<file path="src/rtl/bcd_pkg.sv">
// Shared definitions for the serial BCD adder: FSM state encoding, BCD constants and the digit type.
package bcd_pkg;

    typedef enum logic [1:0] {
        IDLE = 2'd0,
        ADD  = 2'd1,
        DONE = 2'd2
    } state_t;

    localparam logic [3:0] BCD_MAX = 4'd9;
    localparam logic [3:0] BCD_ADJ = 4'd6;

    typedef logic [3:0] digit_t;

endpackage

</file>
<file path="src/rtl/bcd_digit_add.sv">
// Single-digit BCD adder slice with decimal correction.
// With BCD_CHECK_EN defined, it also flags operand digits above nine.
module bcd_digit_add
    import bcd_pkg::*;
(
    input  digit_t a,
    input  digit_t b,
    input  logic   ci,
    output digit_t s,
`ifdef BCD_CHECK_EN
    output logic   bad,
`endif
    output logic   co
);

    logic [4:0] z;

    // A binary sum above nine wraps past the six unused codes to land back on a decimal digit
    always_comb begin
        z  = {1'b0, a} + {1'b0, b} + {4'b0000, ci};
        s  = z[3:0];
        co = 1'b0;
        if (z > {1'b0, BCD_MAX}) begin
            s  = z[3:0] + BCD_ADJ;
            co = 1'b1;
        end
    end

`ifdef BCD_CHECK_EN
    assign bad = (a > BCD_MAX) || (b > BCD_MAX);
`endif

endmodule

</file>
<file path="src/rtl/serial_bcd_adder.sv">
// N-digit BCD adder that reuses one digit slice, least-significant digit first, one digit per clock.
// Optional invalid-digit detection is built when BCD_CHECK_EN is defined.
module serial_bcd_adder
    import bcd_pkg::*;
#(
    parameter int DIGITS = 4,
    parameter int CNT_W  = (DIGITS > 1) ? $clog2(DIGITS) : 1
) (
    input  logic                  clk,
    input  logic                  rst,
    input  logic                  start,
    input  logic [4*DIGITS-1:0]   a,
    input  logic [4*DIGITS-1:0]   b,
    input  logic                  cin,
    output logic                  busy,
    output logic                  done,
    output logic [4*DIGITS-1:0]   sum,
    output logic                  cout,
    output logic                  error
);

    state_t              state;
    state_t              nextState;
    logic [CNT_W-1:0]    digitIdx;
    logic                carryReg;
    logic [4*DIGITS-1:0] latchA;
    logic [4*DIGITS-1:0] latchB;
    digit_t              curA;
    digit_t              curB;
    digit_t              digitSum;
    logic                digitCarry;
    logic                lastDigit;
    logic                accept;

    assign curA      = latchA[4*digitIdx +: 4];
    assign curB      = latchB[4*digitIdx +: 4];
    assign lastDigit = (digitIdx == CNT_W'(DIGITS - 1));

`ifdef BCD_CHECK_EN
    logic digitBad;

    bcd_digit_add u_digit (
        .a   (curA),
        .b   (curB),
        .ci  (carryReg),
        .s   (digitSum),
        .bad (digitBad),
        .co  (digitCarry)
    );
`else
    bcd_digit_add u_digit (
        .a   (curA),
        .b   (curB),
        .ci  (carryReg),
        .s   (digitSum),
        .co  (digitCarry)
    );

    assign error = 1'b0;
`endif

    always_ff @(posedge clk) begin
        if (rst) state <= IDLE;
        else     state <= nextState;
    end

    // Start is only honoured from IDLE, so requests during ADD or DONE are simply dropped
    always_comb begin
        nextState = state;
        accept    = 1'b0;
        busy      = 1'b0;
        done      = 1'b0;
        case (state)
            IDLE: begin
                if (start) begin
                    accept    = 1'b1;
                    nextState = ADD;
                end
            end
            ADD: begin
                busy = 1'b1;
                if (lastDigit) nextState = DONE;
            end
            DONE: begin
                done      = 1'b1;
                nextState = IDLE;
            end
            default: nextState = IDLE;
        endcase
    end

    // Operands are captured on accept so the caller may change them while the digits are worked through
    always_ff @(posedge clk) begin
        if (rst) begin
            latchA   <= '0;
            latchB   <= '0;
            carryReg <= 1'b0;
            digitIdx <= '0;
            sum      <= '0;
            cout     <= 1'b0;
`ifdef BCD_CHECK_EN
            error    <= 1'b0;
`endif
        end else if (accept) begin
            latchA   <= a;
            latchB   <= b;
            carryReg <= cin;
            digitIdx <= '0;
            sum      <= '0;
            cout     <= 1'b0;
`ifdef BCD_CHECK_EN
            error    <= 1'b0;
`endif
        end else if (state == ADD) begin
            sum[4*digitIdx +: 4] <= digitSum;
            carryReg             <= digitCarry;
            if (lastDigit) cout <= digitCarry;
            else           digitIdx <= digitIdx + 1'b1;
`ifdef BCD_CHECK_EN
            if (digitBad) error <= 1'b1;
`endif
        end
    end

endmodule

</file>
<file path="config.mk">
export PLATFORM = ihp-sg13g2
export DESIGN_NAME = serial_bcd_adder
export DESIGN_NICKNAME = d
export VERILOG_FILES = /design/src/rtl/bcd_pkg.sv /design/src/rtl/bcd_digit_add.sv /design/src/rtl/serial_bcd_adder.sv
export SDC_FILE = /design/constraint.sdc
export NUM_CORES = 1
export LEC_CHECK = 0
export BUFFER_PORTS_ARGS = -buffer_cell sg13g2_buf_4
export CAP_MARGIN = 20
export CORE_UTILIZATION = 40
export DETAILED_ROUTE_END_ITERATION = 6
export GPL_TIMING_DRIVEN = 0
export PLACE_DENSITY = 0.57
export SLEW_MARGIN = 20
export SYNTH_ARGS = -nofsm -noshare
export SYNTH_HDL_FRONTEND = slang
export SYNTH_SLANG_ARGS = --single-unit
export TNS_END_PERCENT = 100
</file>
<file path="constraint.sdc">
create_clock -name clk -period 2 [get_ports clk]
set_input_delay 0.3 -clock clk [delete_from_list [all_inputs] [get_ports clk]]
set_output_delay 0.3 -clock clk [all_outputs]
set_load 0.02 [all_outputs]
</file>
## After elaboration in Yosys (flattened, before gate mapping)

Index checks and enable logic that the tools add are counted.

| word-level totals | value |
|---|---|
| logic and storage cells | 41 |
| bits in registers | 54 |
| bits of input ports | 36 |
| output and inout port bits | 20 |

| cells by class | value |
|---|---|
| add/sub/neg operators | 5 |
| bitwise operators | 1 |
| mux-type cells | 12 |
| eq/ne operators | 5 |
| shift-type cells | 4 |
| $lt $le $gt $ge | 1 |
| reductions and logical operators | 6 |

Operators with widths:

| kind | count |
|---|---|
| $neg 4->34 | 1 |
| $shift 4x34->16 const A | 1 |
| $shiftx 4x34->16 | 1 |
| $shiftx 16x5->4 | 2 |
| $bwmux 16 | 1 |
| $mux 1 | 7 |
| $reduce_and 2->1 | 3 |
| $add 4x4->5 | 1 |
| $add 5x1->5 | 1 |
| $gt 5x4->1 const B | 1 |
| $add 4x3->4 const B | 1 |
| $eq 2x2->1 const B | 2 |
| $mux 2 | 2 |
| $mux 4 | 1 |
| $ne 2x2->1 const B | 2 |
| $pmux 2 s2 | 1 |
| $add 2x1->2 const B | 1 |
| $eq 2x1->1 const B | 1 |
| $logic_not 2->1 | 1 |
| $reduce_bool 2->1 | 1 |
| $reduce_or 2->1 | 1 |
| $not 1->1 | 1 |

## Longest topological paths before layout

| logic depth | value |
|---|---|
| depth after elaboration | 7 |
| mapped depth | 11 |
| depth with buffers taken out | 7 |

## By module

From an unflattened synthesis, not the netlist that was laid out.

| second synthesis, totals | value |
|---|---|
| cells, all modules | 339 |
| area, all modules | 5551.9 um2 |

Modules (own cells, without submodules):

| module | area an instance (um2) | times used | seq. area each (um2) | cells an instance |
|---|---|---|---|---|
| serial_bcd_adder | 4532.4 | 1 | 2645.4 | 250 |
| bcd_digit_add | 1019.5 | 1 | 0.0 | 89 |

## Worst setup path after synthesis

OpenSTA, ideal clock, no wires.

| timing | value |
|---|---|
| kind | register -> register |
| start point | register digitIdx[0] |
| end point | register sum[11] |
| path slack | 0.300 ns |
| setup time | 0.141 ns |
| required time | 1.859 ns |
| arrival time | 1.558 ns |
| stages on the path, launching flop included | 11 |
| clock period less this slack | 1.700 ns |
| buffers on the path | 3 |
| cell sequence | dfrbpq_1 > buf_16 > buf_16 > mux4_1 > a22oi_1 > a21o_1 > buf_8 > nor4_1 > or4_1 > a221oi_1 > a21oi_1 |

| between the ends | value |
|---|---|
| cells in the longest elaborated chain, start to end | 7 |
| elaborated cells between the ends (all ways) | 11 |
| those cells by class | 4 x add/sub; 1 x order compare; 4 x shift; 2 x mux |

RTL lines:

| element | line | source |
|---|---|---|
| start, declared | serial_bcd_adder.sv:24 | `logic [CNT_W-1:0] digitIdx;` |
| start signal, assigned | serial_bcd_adder.sv:118 | `else digitIdx <= digitIdx + 1'b1;` |
| $shiftx 16x5->4, on equally long branches | serial_bcd_adder.sv:35, serial_bcd_adder.sv:36 |  |
| $add 4x4->5 | bcd_digit_add.sv:20 | `z = {1'b0, a} + {1'b0, b} + {4'b0000, ci};` |
| $add 5x1->5 | bcd_digit_add.sv:20 |  |
| $add 4x3->4 / $gt 5x4->1 (equally long branches) | bcd_digit_add.sv:24, bcd_digit_add.sv:23 |  |
| $mux 4 | bcd_digit_add.sv:23 | `if (z > {1'b0, BCD_MAX}) begin` |
| $shiftx 4x34->16 | serial_bcd_adder.sv:115 | `sum[4*digitIdx +: 4] <= digitSum;` |
| $bwmux 16 (*) | serial_bcd_adder.sv:115 |  |
| end signal, assigned by index | serial_bcd_adder.sv:115 |  |
| end, declared | serial_bcd_adder.sv:17 | `output logic [4*DIGITS-1:0] sum,` |

Every way passes the cells marked *; elsewhere a longest branch is shown, timed or not.
A chain may end at the register's enable or synchronous reset.

## Final worst setup path

| timing | value |
|---|---|
| start point | register digitIdx[0] |
| end point | register sum[3] |

Same word-level chain as after synthesis.

==> qor.txt <==
initial core utilization: 41.0%
H-tree depth: 3
reg2reg end: sum[3]$_SDFFE_PP0P_
Die ar.: 22,700 µm²
Worst path top cell family by delay: buffers and inverters
Startpoint Class: flop
largest net degree at the start of global routing: 9
Peak supply drop: 5.05 mV
clock tree from TritonCTS: built
core area: 13,100 µm²
HP Start: a[4]
DRC: 0
top cell type's share of synthesized area: 49.4%
Ports: 56
final hold vios: 0
R2R cell count: 12
Via Count: 2,622
HPWL after DPL: 9000 µm
PD cells: 323 nW/µm²
CP bufs+invs: 5
Metal2 Track Usage GR: 18.2%
CP endpoint kind: flop
share of cells above drive strength 1: 18.9%
TritonRoute pass-1 iters: 4
Post-Synthesis Mean Instance Area: 16.5 µm²
ys flop type: dfrbpq_1
critical path peak fanout: 8
Die Width: 151 µm
die height: 151 µm
Max Fclk: 536 MHz
final core occ: 54.0%
pins over their fanout limit: 0
Hold WC Path Type: in -> reg
final wirelength: 11,500 µm
final setup vio count: 0
Ys Warns: 1
Vias/cell: 5.45
IO buf count: 53
Worst EP arrival: 1.98 ns
Pwr Total: 2.27 mW
max_slew headroom: 87.8%
main area contributors after synthesis: dfrbpq_1 49%, nand2_1 11%, a21oi_1 9.8%, mux4_1 5.7%, o21ai_1 3.1%
Gate Count Post-Synth: 324
FF-to-FF setup slack: 0.13 ns
Final Non-Filler Cells: 481
slowest stage delay, CP: 0.29 ns
Synth Register Bits: 54
Total Routing Usage GR: 7.18%
unrepaired setup endpoints after global routing: no
FILL cells: 795
status: completed
Clock Sinks: 54
GPL Wtd Cong: 0.502
Hold EP: latchA[4]$_SDFFE_PP0P_
Layout area overhead: 31.8%
Placed Cells: 453
antenna violations before repair: 0
root buf cell: buf_4
vias in the first global route: 2,792
clk slew on worst S/H paths: 0.06 ns
1st-iter DRT viols: 180
Crit Reg-Reg Startpoint: digitIdx[0]$_SDFFE_PP0P_
clock latency on the worst-skew pair: 0.24 ns
per-cell routed wire length: 24.0 µm
GRT Metal4 Usage: 0%
first-pass GRT wire length: 18,100 µm
total CTS buffers: 9
Well-Tap Cells: 0
Least-Margin Pin Slew: 0.305 ns
max-slew violations: 0
leakage: 401 nW
WP data required: 2.11 ns
Metal3 GRT Util: 11.3%
Worst Hold Depth: 3
n_diodes: 0
Max Cap Viol: 0
GRT busiest layer: Metal2
CTS Buffer Depth: 2
PnR worst setup slack: 0.133 ns
post-route ant nets: 0
Cell Rows: 30
crit path max-delay cell type: mux4_1
grt ovf: 0
count of cell types in the netlist: 33
Period minus WS final: 1.87 ns
WS Path Type: reg -> reg
Final Cycle Share: 93.4%
Seq/Total Area, Yosys: 49.4%
Worst Clk Skew: 0.00719 ns
worst path cell trace: buf_16 -> buf_8 -> mux4_1 -> o21ai_1 -> buf_2 -> a21o_1 -> buf_8 -> nor4_1 -> or4_1 -> a221oi_1 -> buf_2 -> a21oi_1
Placement Setup Slack: -0.462 ns
final net count: 517
Synth area leader: dfrbpq_1
Post-Syn Area: 5350 µm²
## cell families after synthesis
family                    synth area share (%)
DFF                                       49.4
and+or+nand+nor                           20.6
buffers and inverters                     5.63
muxes                                     6.04
xor gates and xnor gates                  1.63
AOI/OAI and AO/OA                         16.4
other                                    0.271
## area by class of cell
type | count | area, µm² | share of cell area (%)
tie cells | 55 | 399 | 5.66
flip-flops and latches | 54 | 2650 | 37.6
multi-input cells | 239 | 2410 | 34.2
plain buffers | 22 | 223 | 3.17
repair buffers | 94 | 1190 | 16.9
clock inverters | 2 | 10.9 | 0.154
inverters | 6 | 34.5 | 0.489
clock buffers | 9 | 131 | 1.85
## routing by layer
metal	vias up	wire length (µm)
Metal1	1438	-
Metal5	-	8
Metal4	2	198
Metal2	1144	6320
Metal3	38	5010
## repair_timing
item                       4_1_cts  5_1_grt
setup endpoints to repair       14       14
pin swaps                        3        9
hold buffers                     0        0
setup buffers                    7       11
gates resized for setup          9       14
## state kept, by name, summed over array words and instances (netlist names)
signal,flops
latchA,16
latchB,16
sum,16
digitIdx,2
state,2
carryReg,1
cout,1
## worst max-delay path by stage
stage / start / to / depth (start not counted)
after floorplan: digitIdx[0]$_SDFFE_PP0P_ / sum[11]$_SDFFE_PP0P_ / 10
after global placement: digitIdx[1]$_SDFFE_PP0P_ / sum[11]$_SDFFE_PP0P_ / 8
after detailed placement: digitIdx[0]$_SDFFE_PP0P_ / sum[11]$_SDFFE_PP0P_ / 12
after CTS: digitIdx[0]$_SDFFE_PP0P_ / sum[13]$_SDFFE_PP0P_ / 14
after global routing: digitIdx[0]$_SDFFE_PP0P_ / sum[11]$_SDFFE_PP0P_ / 13
final: digitIdx[0]$_SDFFE_PP0P_ / sum[3]$_SDFFE_PP0P_ / 12
## Yosys cell counts (all sizes together), types with 4 or more instances
cell	n
nor4	4
nor3	9
xnor2	5
mux4	8
a221oi	6
or2	4
inv	6
and4	5
nand3	8
a21o	5
dfrbpq	54
a21oi	59
buf	23
nand2	79
o21ai	18
nor2	12
## worst register-to-register path, stage by stage (launching register included)
cell      delay [ns]
dfrbpq_2        0.21
buf_16          0.09
buf_8           0.07
mux4_1          0.29
o21ai_1         0.12
buf_2           0.14
a21o_1          0.14
buf_8           0.09
nor4_1          0.04
or4_1           0.19
a221oi_1        0.13
buf_2           0.15
a21oi_1         0.07
## cell usage in the layout, fill, tap and decap left out, drive strengths merged
master / netlist / final
xor2: 1 / 1
nor3: 9 / 9
a22oi: 2 / 2
tiehi: 1 / 54
nand2: 79 / 79
buf: 23 / 125
nor2b: 3 / 3
tielo: 1 / 1
o21ai: 18 / 18
dfrbpq: 54 / 54
nand3: 8 / 8
a21oi: 59 / 59
nand3b: 1 / 1
mux4: 8 / 8
nor2: 12 / 12
or2: 4 / 4
a221oi: 6 / 6
and4: 5 / 5
nand4: 1 / 1
and2: 3 / 3
nand2b: 3 / 3
a21o: 5 / 5
nor4: 4 / 4
inv: 6 / 8
or4: 1 / 1
mux2: 1 / 1
xnor2: 5 / 5
and3: 1 / 1
## power by group
part | switching [mW] | internal (mW) | total (mW)
sequential | 0.0175 | 1.51 | 1.53
clock | 0.240 | 0.170 | 0.410
combinational | 0.174 | 0.160 | 0.334
## stage by stage
stage	setup TNS, ns	area [µm²]	hold slack, ns
6_report	0	7050	0.230
3_5_place_dp	-4.86	6670	0.292
4_1_cts	0	6900	0.217
2_1_floorplan	0	5740	0.277
3_3_place_gp	-0.247	6500	0.289
5_1_grt	0	7050	0.206
Note: power is estimated with default switching activity, not from simulation.
